File: src/rtl/pipe_pkg.sv
// pipe_pkg: shared pipeline-register widths, ID/EX control layout and
// pack/unpack helpers for the ID/EX, EX/MEM and MEM/WB stage vectors.
package pipe_pkg;
   localparam int CTRL_W = 10;
   localparam int DATA_W = 165;
   localparam int OCC_W  = 2;
   localparam int IDEX_REGWRITE    = 9;
   localparam int IDEX_RESULTSRC   = 7;
   localparam int IDEX_RESULTSRC_W = 2;
   localparam int IDEX_MEMWRITE    = 6;
   localparam int IDEX_JUMP        = 5;
   localparam int IDEX_BRANCH      = 4;
   localparam int IDEX_ALUCTRL     = 1;
   localparam int IDEX_ALUCTRL_W   = 3;
   localparam int IDEX_ALUSRC      = 0;
   typedef struct packed {
      logic       reg_write;
      logic [1:0] result_src;
      logic       mem_write;
      logic       jump;
      logic       branch;
      logic [2:0] alu_control;
      logic       alu_src;
   } idex_ctrl_t;
   typedef struct packed {
      logic [31:0] rd1;
      logic [31:0] rd2;
      logic [31:0] pc;
      logic [4:0]  rd;
      logic [31:0] imm_ext;
      logic [31:0] pc_plus4;
   } idex_data_t;
   typedef struct packed {
      logic       reg_write;
      logic [1:0] result_src;
      logic       mem_write;
   } exmem_ctrl_t;
   typedef struct packed {
      logic [31:0] alu_result;
      logic [31:0] write_data;
      logic [4:0]  rd;
      logic [31:0] pc_plus4;
   } exmem_data_t;
   typedef struct packed {
      logic       reg_write;
      logic [1:0] result_src;
   } memwb_ctrl_t;
   typedef struct packed {
      logic [31:0] alu_result;
      logic [31:0] read_data;
      logic [4:0]  rd;
      logic [31:0] pc_plus4;
   } memwb_data_t;
   localparam int EXMEM_CTRL_W = $bits(exmem_ctrl_t);
   localparam int EXMEM_DATA_W = $bits(exmem_data_t);
   localparam int MEMWB_CTRL_W = $bits(memwb_ctrl_t);
   localparam int MEMWB_DATA_W = $bits(memwb_data_t);
   function automatic logic [CTRL_W-1:0] pack_idex_ctrl(input idex_ctrl_t c);
      return c;
   endfunction
   function automatic idex_ctrl_t unpack_idex_ctrl(input logic [CTRL_W-1:0] v);
      return idex_ctrl_t'(v);
   endfunction
   function automatic logic [DATA_W-1:0] pack_idex_data(input idex_data_t d);
      return d;
   endfunction
   function automatic idex_data_t unpack_idex_data(input logic [DATA_W-1:0] v);
      return idex_data_t'(v);
   endfunction
   function automatic logic [EXMEM_CTRL_W-1:0] pack_exmem_ctrl(input exmem_ctrl_t c);
      return c;
   endfunction
   function automatic exmem_ctrl_t unpack_exmem_ctrl(input logic [EXMEM_CTRL_W-1:0] v);
      return exmem_ctrl_t'(v);
   endfunction
   function automatic logic [EXMEM_DATA_W-1:0] pack_exmem_data(input exmem_data_t d);
      return d;
   endfunction
   function automatic exmem_data_t unpack_exmem_data(input logic [EXMEM_DATA_W-1:0] v);
      return exmem_data_t'(v);
   endfunction
   function automatic logic [MEMWB_CTRL_W-1:0] pack_memwb_ctrl(input memwb_ctrl_t c);
      return c;
   endfunction
   function automatic memwb_ctrl_t unpack_memwb_ctrl(input logic [MEMWB_CTRL_W-1:0] v);
      return memwb_ctrl_t'(v);
   endfunction
   function automatic logic [MEMWB_DATA_W-1:0] pack_memwb_data(input memwb_data_t d);
      return d;
   endfunction
   function automatic memwb_data_t unpack_memwb_data(input logic [MEMWB_DATA_W-1:0] v);
      return memwb_data_t'(v);
   endfunction
endpackage

File: src/rtl/pipe_stage_reg_if.sv
// pipe_stage_reg_if: valid/ready stage boundary plus flush and occupancy.
interface pipe_stage_reg_if import pipe_pkg::*; #(
   parameter int CTRL_W = pipe_pkg::CTRL_W,
   parameter int DATA_W = pipe_pkg::DATA_W
);
   logic              flush;
   logic              in_valid;
   logic              in_ready;
   logic [CTRL_W-1:0] in_ctrl;
   logic [DATA_W-1:0] in_data;
   logic              out_valid;
   logic              out_ready;
   logic [CTRL_W-1:0] out_ctrl;
   logic [DATA_W-1:0] out_data;
   logic [OCC_W-1:0]  occupancy;
   modport master (
      output flush, in_valid, in_ctrl, in_data, out_ready,
      input  in_ready, out_valid, out_ctrl, out_data, occupancy
   );
   modport slave (
      input  flush, in_valid, in_ctrl, in_data, out_ready,
      output in_ready, out_valid, out_ctrl, out_data, occupancy
   );
endinterface

File: src/rtl/pipe_slot.sv
// pipe_slot: one valid+ctrl+data register; clear makes it a bubble with ctrl zeroed.
module pipe_slot #(
   parameter int CTRL_W   = pipe_pkg::CTRL_W,
   parameter int DATA_W   = pipe_pkg::DATA_W,
   parameter bit CLR_DATA = 1'b0
) (
   input  logic              CLK,
   input  logic              RST,
   input  logic              load,
   input  logic              clear,
   input  logic [CTRL_W-1:0] d_ctrl,
   input  logic [DATA_W-1:0] d_data,
   output logic              valid,
   output logic [CTRL_W-1:0] ctrl,
   output logic [DATA_W-1:0] data
);
   always_ff @(posedge CLK or negedge RST)
      if (!RST) begin
         valid <= 1'b0;
         ctrl  <= '0;
         data  <= '0;
      end else if (clear) begin
         valid <= 1'b0;
         ctrl  <= '0;
         if (CLR_DATA) data <= '0;
      end else if (load) begin
         valid <= 1'b1;
         ctrl  <= d_ctrl;
         data  <= d_data;
      end
endmodule

File: src/rtl/pipe_stage_reg.sv
// pipe_stage_reg: valid/ready pipeline stage register with optional 2-entry
// skid buffer (registered in_ready) and synchronous flush.
module pipe_stage_reg import pipe_pkg::*; #(
   parameter int CTRL_W         = pipe_pkg::CTRL_W,
   parameter int DATA_W         = pipe_pkg::DATA_W,
   parameter bit SKID           = 1'b1,
   parameter bit FLUSH_CLR_DATA = 1'b0
) (
   input logic             CLK,
   input logic             RST,
   pipe_stage_reg_if.slave bus
);
   logic              acc, m_take;
   logic              m_load, m_clear, s_load, s_clear;
   logic              m_valid, s_valid;
   logic [CTRL_W-1:0] s_ctrl;
   logic [DATA_W-1:0] s_data;
   assign bus.in_ready  = SKID ? !s_valid : (!m_valid || bus.out_ready);
   assign acc           = bus.in_valid && bus.in_ready;
   assign m_take        = !m_valid || bus.out_ready;
   assign bus.out_valid = m_valid;
   assign bus.occupancy = OCC_W'(m_valid) + OCC_W'(s_valid);
   // M refills from S first to keep FIFO order; S only catches what M cannot take
   always_comb begin
      m_load  = !bus.flush && m_take && (s_valid || acc);
      m_clear = bus.flush || (m_take && !s_valid && !acc);
      s_load  = !bus.flush && acc && !(m_take && !s_valid);
      s_clear = bus.flush || (m_take && s_valid && !acc);
   end
   pipe_slot #(.CTRL_W(CTRL_W), .DATA_W(DATA_W), .CLR_DATA(FLUSH_CLR_DATA)) u_m (
      .CLK(CLK), .RST(RST), .load(m_load), .clear(m_clear),
      .d_ctrl(s_valid ? s_ctrl : bus.in_ctrl),
      .d_data(s_valid ? s_data : bus.in_data),
      .valid(m_valid), .ctrl(bus.out_ctrl), .data(bus.out_data)
   );
   if (SKID) begin : g_skid
      pipe_slot #(.CTRL_W(CTRL_W), .DATA_W(DATA_W), .CLR_DATA(FLUSH_CLR_DATA)) u_s (
         .CLK(CLK), .RST(RST), .load(s_load), .clear(s_clear),
         .d_ctrl(bus.in_ctrl), .d_data(bus.in_data),
         .valid(s_valid), .ctrl(s_ctrl), .data(s_data)
      );
   end else begin : g_noskid
      assign s_valid = 1'b0;
      assign s_ctrl  = '0;
      assign s_data  = '0;
   end
endmodule

File: src/flat_wrapper.sv
// flat-port wrapper written by rule: the top's interface ports become plain ports
module pipe_stage_reg_flat import pipe_pkg::*;
#(
   parameter int CTRL_W         = pipe_pkg::CTRL_W,
   parameter int DATA_W         = pipe_pkg::DATA_W,
   parameter bit SKID           = 1'b1,
   parameter bit FLUSH_CLR_DATA = 1'b0
)
  (CLK, RST, bus_flush, bus_in_valid, bus_in_ctrl, bus_in_data, bus_out_ready, bus_in_ready, bus_out_valid, bus_out_ctrl, bus_out_data, bus_occupancy);
  pipe_stage_reg_if #(.CTRL_W(CTRL_W), .DATA_W(DATA_W)) bus_i ();
  input logic CLK;
  input logic RST;
  input wire logic [$bits(bus_i.flush)-1:0] bus_flush;
  input wire logic [$bits(bus_i.in_valid)-1:0] bus_in_valid;
  input wire logic [$bits(bus_i.in_ctrl)-1:0] bus_in_ctrl;
  input wire logic [$bits(bus_i.in_data)-1:0] bus_in_data;
  input wire logic [$bits(bus_i.out_ready)-1:0] bus_out_ready;
  output wire logic [$bits(bus_i.in_ready)-1:0] bus_in_ready;
  output wire logic [$bits(bus_i.out_valid)-1:0] bus_out_valid;
  output wire logic [$bits(bus_i.out_ctrl)-1:0] bus_out_ctrl;
  output wire logic [$bits(bus_i.out_data)-1:0] bus_out_data;
  output wire logic [$bits(bus_i.occupancy)-1:0] bus_occupancy;
  assign bus_i.flush = bus_flush;
  assign bus_i.in_valid = bus_in_valid;
  assign bus_i.in_ctrl = bus_in_ctrl;
  assign bus_i.in_data = bus_in_data;
  assign bus_i.out_ready = bus_out_ready;
  assign bus_in_ready = bus_i.in_ready;
  assign bus_out_valid = bus_i.out_valid;
  assign bus_out_ctrl = bus_i.out_ctrl;
  assign bus_out_data = bus_i.out_data;
  assign bus_occupancy = bus_i.occupancy;
  pipe_stage_reg #(.CTRL_W(CTRL_W), .DATA_W(DATA_W), .SKID(SKID), .FLUSH_CLR_DATA(FLUSH_CLR_DATA)) u_core (.CLK(CLK), .RST(RST), .bus(bus_i));
endmodule
File: config.mk
export PLATFORM = asap7
export DESIGN_NAME = pipe_stage_reg_flat
export DESIGN_NICKNAME = d
export VERILOG_FILES = /design/src/rtl/pipe_pkg.sv /design/src/rtl/pipe_stage_reg_if.sv /design/src/rtl/pipe_slot.sv /design/src/rtl/pipe_stage_reg.sv /design/src/flat_wrapper.sv
export SDC_FILE = /design/constraint.sdc
export NUM_CORES = 1
export LEC_CHECK = 0
export BUFFER_PORTS_ARGS = -buffer_cell BUFx3_ASAP7_75t_R
export CORE_UTILIZATION = 50
export CORNER = BC
export DETAILED_ROUTE_END_ITERATION = 12
export PLACE_DENSITY = 0.74
export SLEW_MARGIN = 20
export SYNTH_ARGS = -nofsm -noshare
export SYNTH_HDL_FRONTEND = slang
export SYNTH_SLANG_ARGS = --single-unit
File: constraint.sdc
# times in ps, capacitances in fF
create_clock -name CLK -period 230 [get_ports CLK]
set_clock_uncertainty 10 [all_clocks]
set_input_delay 46 -clock CLK [delete_from_list [all_inputs] [get_ports CLK]]
set_output_delay 46 -clock CLK [all_outputs]
set_load 1 [all_outputs]
==> qor.csv, run 1 <==
stage;metric;value;unit
floorplan;row cnt;81;
yosys;cell accounting for the most synthesized area;DFFASRHQNx1;
timing;Final Hold Viols;2;
routing;post-route ant nets;0;
floorplan;die area;574;um2
global_route;first-pass GRT wire length;9370;um
min_path;Worst Hold Class;input port to register;
routing;First-pass DRT Iterations;3;
worst_setup_path;critical path capture point type;output pin;
place;Place WS;7.85;ps
yosys;Mapped Cells;1539;
floorplan;core area;479;um2
pwr;Peak VDD IR;15.7;mV
place;placed cell count;2359;
floorplan;Initial Util;50.2;%
yosys;top cells by count, synth;352 x DFFASRHQNx1, 190 x INVx1, 175 x AO21x1;
clocking;Clock transition at path regs;24;ps
min_path;Hold Startpoint;bus_in_data[124];
global_route;global-route total usage across every layer;12.1;%
worst_setup_path;CP Class;register to output pin;
final_layout;post-layout instance count excluding filler cells;2864;
clocking;CTS tree;built;
timing;Worst Tran Pin Value;119;ps
outcome;failing checks;negative hold slack;
place;IO buf count;358;
routing;via/cell ratio;6.76;
yosys;Synth cell types;22;
clocking;CTS Buffer Depth;3;
timing;Tmin final;230;ps
yosys;#FFs+latches synth;352;
timing;Tcrit/Tclk final;99.8;%
clocking;clock latency on the worst-skew pair;70;ps
final_layout;number of antenna diodes;0;
routing;DRC viols;0;
routing;routed vias;19400;
yosys;Syn Std Cell Area;241;um2
outcome;status;complete, but fails checks;
job;MaxCap Viol Count;0;
timing;setup ws final;0.354;ps
yosys;most frequent cell after synthesis;DFFASRHQNx1;
floorplan;Die X;24.0;um
clocking;CTS Buf Count;19;
place;GPL Wtd Cong;0.545;
timing;unrepaired setup endpoints after global routing;yes;
yosys;synthesized area per cell;0.157;um2
yosys;Area contributors post-synth;DFFASRHQNx1 55%, AOI21x1 8.0%, OA211x2 8.0%, AO21x1 6.4%, NOR2x1 6.1%;
routing;DR WL/cell;2.08;um
clocking;CTS sink cnt;352;
global_route;GR Overflow Total;0;
global_route;largest net degree at the start of global routing;68;
routing;Post-Route WL;5960;um
timing;Max Fclk;4350;MHz
pwr;Leakage Power;0.171;uW
global_route;vias in the first global route;18200;
worst_setup_path;Worst R2R Start;u_core.g_skid.u_s.valid;
yosys;Async S/R FF share, synth;100;%
timing;fin. max-slew vios;0;
yosys;Top FF cell, synth;DFFASRHQNx1;
pwr;pwr dens;19500;nW/um2
worst_setup_path;largest fanout on the critical path;5;
timing;worst hold margin;-0.692;ps
routing;1st-iter DRT viols;521;
worst_setup_path;Startpoint Class;register;
final_layout;area grow syn2layout;37.9;%
yosys;sequential cell area fraction in the yosys report;55.4;%
worst_setup_path;Worst Path Required;174;ps
place;dpl hpwl;3890;um
floorplan;Top Ports;359;
yosys;area share of the largest cell type after synthesis;55.4;%
yosys;yosys warns;1;
timing;final setup fails;0;
clocking;CTS Root Cell;BUFx8;
final_layout;share of post-route cells with drive strength above 1;41.2;%
timing;Fin Setup TNS;0;ps
floorplan;Die Y;24.0;um
worst_setup_path;WP data arrival;174;ps
timing;Worst slew margin;63.0;%
final_layout;Layout Utilization;69.3;%
final_layout;Total Nets Final;2869;
worst_setup_path;CP startpoint;u_core.g_skid.u_s.valid;
clocking;H-tree level count;1;
logic make-up after synthesis:
family,share of synthesized area [%]
AO/OA/AOI/OAI,23.5
XOR/XNOR,0.0666
buffers and inverters,8.33
flip-flops,55.4
other,0.0182
AND/OR/NAND/NOR,12.7
metal layers:
metal / GRT usage (%) / up-vias / routed length, um
M3: 25.7 / 1586 / 3030
M7: 0 / - / 0
M5: 3.18 / 0 / 250
M1: - / 6997 / -
M2: 27.9 / 10500 / 1950
M4: 2.84 / 242 / 734
M6: 0 / 0 / 0
final cells by class:
cell class | count | area (um2)
multi-input cells | 877 | 87.4
tie cells | 352 | 15.4
inverters | 190 | 8.33
flip-flops and latches | 352 | 133
fillers | 2081 | 147
well taps | 162 | 4.72
repair buffers | 897 | 75.4
clock inverters | 12 | 1.34
clock buffers | 22 | 6.20
metrics by stage:
step	hold slack (ps)	instance area (um2)	total power (uW)
finish	-0.692	332	6480
global route	0.0650	332	6650
CTS	0.00783	329	6460
detailed placement	29.3	289	4620
global placement	29.2	289	4590
floorplan	19.1	256	4010
where the power goes:
group / internal (uW) / total, uW / switching, uW
clock network: 798 / 1650 / 848
registers: 2670 / 3050 / 377
logic: 1020 / 1780 / 758
total: 4500 / 6480 / 1980
layout by cell type, fill, tap and decap left out, drive strengths merged:
| master | count |
|---|---|
| BUF | 919 |
| OA211 | 166 |
| AOI211 | 1 |
| AO32 | 10 |
| AND2 | 11 |
| DFFASRHQN | 352 |
| AND4 | 1 |
| AOI21 | 166 |
| NAND2 | 165 |
| TIEHI | 352 |
| OR4 | 1 |
| XOR2 | 1 |
| CKINVDC | 1 |
| AO22 | 10 |
| AO21 | 175 |
| INV | 201 |
| NOR2 | 168 |
| OR3 | 2 |
registers in the layout, summed over array words and instances (netlist names):
signal / cells
u_core.u_m.valid: 1
u_core.g_skid.u_s.ctrl: 10
u_core.g_skid.u_s.valid: 1
u_core.g_skid.u_s.data: 165
u_core.u_m.ctrl: 10
u_core.u_m.data: 165
worst paths after layout:
kind	to	slack (ps)	cells after the start
min	u_core.u_m.data[124]	-0.7	5
max reg2reg	u_core.g_skid.u_s.data[139]	2	7
max	bus_occupancy[0]	0.4	3
max in group asynchronous	u_core.g_skid.u_s.data[65]	92	6
min in group asynchronous	u_core.g_skid.u_s.data[62]	8	4
min reg2reg	u_core.u_m.data[67]	29	1
repair_timing:
action,in CTS,in global routing
endpoints found under the setup margin,2,184
resized for setup,6,25
setup buffers,6,8
pin swaps,1,5
hold buffers,433,22
cloned,1,0
hold endpoints to repair,411,27
critical path, cell delays in order, from the launching register on:
cell and delay [ps]:
DFFASRHQNx1 47, BUFx6f 19, XOR2x2 24, BUFx3 12
(Power assumes the default switching activity.)
==> run 2: changes to the inputs <==
Settings changed: ABC_CLOCK_PERIOD_IN_PS set to 230, MAX_ROUTING_LAYER set to M5.
==> run 2 against run 1 <==
Against the previous run:
- the flow finishes with violations (negative setup slack)
- combinational power decreased by 3%
- wire length decreased by 2.1%
- register-to-register slack got worse by 8 ps
- critical endpoint is now u_core.u_m.data[101]
- highest routed layer unchanged
==> qor.csv, run 2 (same netlist as run 1, synthesis figures left out) <==
stage;metric;value;unit
final_layout;Regs by FF count;u_core.g_skid.u_s.data (165), u_core.u_m.data (165);
clocking;CTS Buffer Depth;3;
worst_setup_path;most used cell, CP;BUFx3;
outcome;status;complete, but fails checks;
final_layout;number of antenna diodes;0;
worst_setup_path;Worst Path Required;272;ps
clocking;CTS sink cnt;352;
clocking;clock latency on the worst-skew pair;68;ps
worst_setup_path;critical path capture point type;register;
timing;worst hold margin;1.98;ps
clocking;CTS tree;built;
timing;Worst slew margin;44.2;%
final_layout;area grow syn2layout;35.5;%
job;MaxCap Viol Count;0;
worst_setup_path;flop-to-flop setup slack;-6;ps
min_path;Worst Hold Class;input port to register;
floorplan;Die X;24.0;um
timing;Fin Setup TNS;-51.8;ps
worst_setup_path;WP data arrival;277;ps
pwr;Net Sw Frac;29.7;%
routing;1st-iter DRT viols;451;
routing;First-pass DRT Iterations;4;
floorplan;die area;574;um2
worst_setup_path;Crit path buffers/inverters;4;
timing;Tcrit/Tclk final;102;%
clocking;CTS Buf Count;19;
timing;Final Hold Viols;0;
global_route;GR Overflow Total;0;
floorplan;core area;479;um2
floorplan;row cnt;81;
worst_setup_path;CP top delay family;buffers and inverters;
clocking;H-tree level count;1;
final_layout;Total Nets Final;2794;
pwr;pwr dens;19800;nW/um2
global_route;global-route total usage across every layer;15.8;%
routing;routed vias;19000;
final_layout;commonest non-fill, non-tap cell in the layout;BUFx3;
routing;DRC viols;0;
routing;via/cell ratio;6.82;
worst_setup_path;largest fanout on the critical path;36;
timing;unrepaired setup endpoints after global routing;yes;
final_layout;share of post-route cells with drive strength above 1;39.4;%
outcome;failing checks;negative setup slack;
place;GPL Wtd Cong;0.609;
min_path;Hold Startpoint;bus_in_ctrl[4];
timing;final setup fails;15;
worst_setup_path;Worst R2R Start;u_core.g_skid.u_s.valid;
routing;post-route ant nets;0;
global_route;largest net degree at the start of global routing;59;
pwr;clock group share of total power;26.1;%
global_route;vias in the first global route;17800;
timing;setup ws final;-5.51;ps
worst_setup_path;CP Class;register to register;
final_layout;commonest non-fill, non-tap cells in the layout;397 x BUFx3, 389 x BUFx2, 352 x DFFASRHQNx1, 352 x TIEHIx1, 190 x INVx1;
global_route;first-pass GRT wire length;9300;um
pwr;Logic pwr share;26.6;%
clocking;Clock transition at path regs;18;ps
pwr;Int Pwr;4540;uW
timing;Max Fclk;4250;MHz
worst_setup_path;max incr delay on CP;47;ps
timing;Worst Tran Pin Value;178;ps
pwr;sequential cell fraction of total power;47.3;%
worst_setup_path;CP startpoint;u_core.g_skid.u_s.valid;
floorplan;Top Ports;359;
floorplan;Initial Util;50.2;%
floorplan;Die Y;24.0;um
pwr;Psw;1920;uW
routing;DR WL/cell;2.09;um
timing;fin. max-slew vios;0;
worst_setup_path;crit-path cells;BUFx3, BUFx3, AOI211x1, BUFx6f, BUFx10, OA211x2, AOI21x1;
pwr;Peak VDD IR;14.9;mV
clocking;CTS Root Cell;BUFx8;
final_layout;final instance area;326;um2
worst_setup_path;Startpoint Class;register;
place;dpl hpwl;3910;um
timing;Tmin final;236;ps
place;IO buf count;358;
pwr;Leakage Power;0.167;uW
place;Placement Cell Area;288;um2
worst_setup_path;Slowest-stage cell, CP;DFFASRHQNx1;
routing;Post-Route WL;5840;um
-- run 2: cell count changes in the layout (fill, tap and decap cells not counted), sizes merged --
| cell | before | now |
|---|---|---|
| CKINVDC | 1 | 0 |
| INV | 201 | 194 |
| BUF | 919 | 850 |
-- run 2: per-layer routing --
| layer | vias up | track usage, % | wire [um] |
|---|---|---|---|
| M1 | 6845 | - | - |
| M2 | 10500 | 28.3 | 1970 |
| M3 | 1492 | 25.3 | 2950 |
| M4 | 225 | 2.80 | 701 |
| M5 | 0 | 2.83 | 218 |
| M6 | 0 | - | 0 |
| M7 | - | - | 0 |
-- run 2: power by group through the flow --
stage	clock, uW	sequential, uW	combinational (uW)
after global placement	0	3080	1500
after global routing	1750	3080	1800
final	1690	3050	1720
after CTS	1690	3050	1710
after detailed placement	0	3090	1520
after floorplan	0	3050	967
-- run 2: worst paths after layout --
path                                                   end  depth (start not counted)
max in group asynchronous       u_core.g_skid.u_s.data[50]                          3
worst max-delay path                  u_core.u_m.data[101]                          7
worst min register to register        u_core.u_m.data[153]                          1
min in group asynchronous       u_core.g_skid.u_s.data[81]                          3
worst max register to register        u_core.u_m.data[101]                          7
worst min-delay path             u_core.g_skid.u_s.ctrl[4]                          4
-- run 2: cell type report --
| class | instances | area (um2) |
|---|---|---|
| Clock buffer | 28 | 7.25 |
| Clock inverter | 4 | 0.365 |
| Fill cell | 2176 | 153 |
| Inverter | 190 | 8.31 |
| Multi-Input combinational cell | 877 | 87.4 |
| Sequential cell | 352 | 133 |
| Tap cell | 162 | 4.72 |
| Tie cell | 352 | 15.4 |
| Timing Repair Buffer | 822 | 69.4 |
-- run 2: per-stage QoR --
stage          utilization (%)  power (uW)  std cells  worst slack [ps]
2_1_floorplan                -        4010       1890              31.5
3_3_place_gp              60.1        4590       2355              8.97
3_5_place_dp              60.1        4620       2355              7.48
4_1_cts                   67.8        6450       2783             -1.74
5_1_grt                   68.1        6630       2787             -4.25
6_report                  68.1        6460       2787             -5.51
-- run 2: tightest hold or removal path: cells and delay by family --
family | cells | cell delay (ps)
buffers and inverters | 3 | 34
AOI/OAI and AO/OA | 1 | 14
-- run 2: repair_timing --
item,in CTS,in global routing
gates resized for setup,4,16
pin swaps,2,0
endpoints found under the hold margin,403,1
gates cloned,1,2
hold buffers,385,1
endpoints found under the setup margin,3,82
setup buffers,10,1
==> run 3: changes to the inputs <==
Settings changed: CELL_PAD_IN_SITES_DETAIL_PLACEMENT set to 1, CELL_PAD_IN_SITES_GLOBAL_PLACEMENT set to 2, CORE_UTILIZATION 50 to 38, PLACE_DENSITY 0.74 to unset, PLACE_DENSITY_LB_ADDON set to 0.1, SETUP_SLACK_MARGIN set to 2.0.
==> run 3 against run 2 <==
Against the previous run:
- the flow still finishes with violations (negative setup slack)
- non-clock buffer count up 65
- register-to-register slack worse by 23 ps
- sequential power about the same
- fmax down 8.8%
- largest power group unchanged
==> qor.csv, run 3 (same netlist as run 1, synthesis figures left out) <==
stage;metric;value;unit
final_layout;Register Area;133;um2
floorplan;core area;624;um2
outcome;status;complete, but fails checks;
final_layout;number of antenna diodes;0;
final_layout;commonest non-fill, non-tap cells in the layout;451 x BUFx2, 392 x BUFx3, 352 x DFFASRHQNx1, 352 x TIEHIx1, 190 x INVx1;
worst_setup_path;CP Class;register to register;
floorplan;row cnt;92;
final_layout;commonest non-fill, non-tap cell in the layout;BUFx2;
worst_setup_path;Crit path buffers/inverters;3;
place;dpl hpwl;4410;um
final_layout;Regs by FF count;u_core.g_skid.u_s.data (165), u_core.u_m.data (165);
routing;routed vias;19300;
timing;unrepaired setup endpoints after global routing;yes;
clocking;CTS Root Cell;BUFx8;
clocking;CTS Buffer Depth;3;
routing;DR WL/cell;2.29;um
clocking;H-tree level count;1;
pwr;Peak VDD IR;8.09;mV
routing;DRC viols;0;
worst_setup_path;R2R cell count;5;
final_layout;post-layout instance count excluding filler cells;2926;
place;GPL Wtd Cong;0.596;
global_route;GR Overflow Total;0;
routing;post-route ant nets;0;
timing;setup ws final;-28.2;ps
final_layout;area grow syn2layout;39.0;%
clocking;CTS tree;built;
worst_setup_path;critical path capture point type;register;
timing;final setup fails;25;
worst_setup_path;WP data arrival;301;ps
worst_setup_path;crit-path cells;BUFx3, BUFx6f, BUFx24, OA211x2, AOI21x1;
worst_setup_path;CP top delay family;buffers and inverters;
clocking;Clock transition at path regs;14;ps
routing;1st-iter DRT viols;335;
final_layout;Layout Utilization;53.7;%
worst_setup_path;R2R Path End;u_core.u_m.data[62];
clocking;CTS Buf Count;20;
worst_setup_path;max incr delay on CP;49;ps
job;MaxCap Viol Count;0;
routing;First-pass DRT Iterations;4;
floorplan;Die Y;27.2;um
pwr;Overall Power;6610;uW
routing;Post-Route WL;6690;um
place;IO buf count;358;
global_route;vias in the first global route;18600;
worst_setup_path;Slowest-stage cell, CP;OA211x2;
timing;fin. max-slew vios;0;
clocking;clock latency on the worst-skew pair;70;ps
clocking;CTS sink cnt;352;
pwr;Leakage Power;0.172;uW
floorplan;die area;739;um2
final_layout;area of the multi-input gates;87.8;um2
worst_setup_path;flop-to-flop setup slack;-28;ps
worst_setup_path;largest fanout on the critical path;86;
timing;Final Hold Viols;0;
timing;Worst Tran Pin Value;197;ps
timing;Tmin final;258;ps
floorplan;Top Ports;359;
worst_setup_path;Startpoint Class;register;
outcome;failing checks;negative setup slack;
worst_setup_path;Worst R2R Start;u_core.g_skid.u_s.valid;
global_route;global-route total usage across every layer;13.9;%
min_path;Worst Hold Class;input port to asynchronous set/reset pin;
global_route;first-pass GRT wire length;10200;um
timing;Max Fclk;3870;MHz
global_route;largest net degree at the start of global routing;87;
final_layout;Total Nets Final;2861;
timing;Tcrit/Tclk final;112;%
floorplan;Die X;27.2;um
place;placed cell count;2431;
final_layout;filler cell count;4389;
final_layout;share of post-route cells with drive strength above 1;41.2;%
pwr;pwr dens;19700;nW/um2
timing;Worst slew margin;38.6;%
floorplan;Initial Util;38.6;%
routing;via/cell ratio;6.59;
worst_setup_path;Worst Path Required;273;ps
## run 3: changes by cell type in the layout (fill, tap and decap cells not counted), moves of 2 or more
cell / delta
BUFx16f: +2
BUFx8: -2
BUFx3: -5
BUFx6f: +5
BUFx4f: +7
NOR2x2: +4
BUFx12f: +2
BUFx2: +62
NOR2x1: -4
## run 3: area by class of cell
type,count,area share [%]
flip-flops and latches,352,39.8
multi-input cells,878,26.2
repair buffers,887,22.4
tie cells,352,4.60
inverters,190,2.48
clock buffers,33,2.41
well taps,231,2.01
clock inverters,3,0.0827
## run 3: worst min-delay path: cells and delay by family
| kind | cells | cell delay (ps) |
|---|---|---|
| buffers and inverters | 3 | 52 |
## run 3: through the flow
step	setup TNS (ps)	cell area, um2	hold WS, ps	setup WS (ps)
final	-432	335	2.37	-28.2
after global routing	-7.01	335	0.143	-5.14
after CTS	-2.29	332	0.0422	-2.29
after detailed placement	0	291	29.3	5.25
after global placement	0	291	29.2	6.72
after floorplan	0	256	19.1	31.5
## run 3: power breakdown
| part | total [uW] | switching [uW] | leakage (uW) | internal [uW] |
|---|---|---|---|---|
| Combinational | 1750 | 753 | 0.122 | 997 |
| Sequential | 3050 | 378 | 0.0419 | 2680 |
| Clock | 1800 | 826 | 0.00805 | 976 |
## run 3: layer usage
metal	vias to the layer above	wire length, um	GRT usage [%]
M1	6984	-	-
M2	11000	2540	24.6
M3	1031	3370	22.7
M4	229	548	2.43
M5	0	230	2.26
M6	0	0	-
M7	-	0	-
## run 3: worst max-delay path by stage
stage / from / depth (start not counted) / slack (ps) / to
finish: u_core.g_skid.u_s.valid / 5 / -28 / u_core.u_m.data[62]
global route: u_core.u_m.valid / 3 / -5 / bus_occupancy[0]
CTS: u_core.g_skid.u_s.valid / 3 / -2 / bus_occupancy[0]
detailed placement: bus_in_valid / 6 / 5 / u_core.u_m.data[37]
global placement: bus_in_valid / 6 / 7 / u_core.u_m.data[38]
floorplan: u_core.g_skid.u_s.valid / 5 / 31 / bus_occupancy[0]
## run 3: timing repair
action / 4_1_cts / 5_1_grt
pin swaps: 1 / 7
gates resized for setup: 0 / 34
hold buffers: 436 / 11
hold endpoints to repair: 398 / 12
setup endpoints to repair: 3 / 125
setup buffers: 4 / 5
gates cloned: 0 / 3
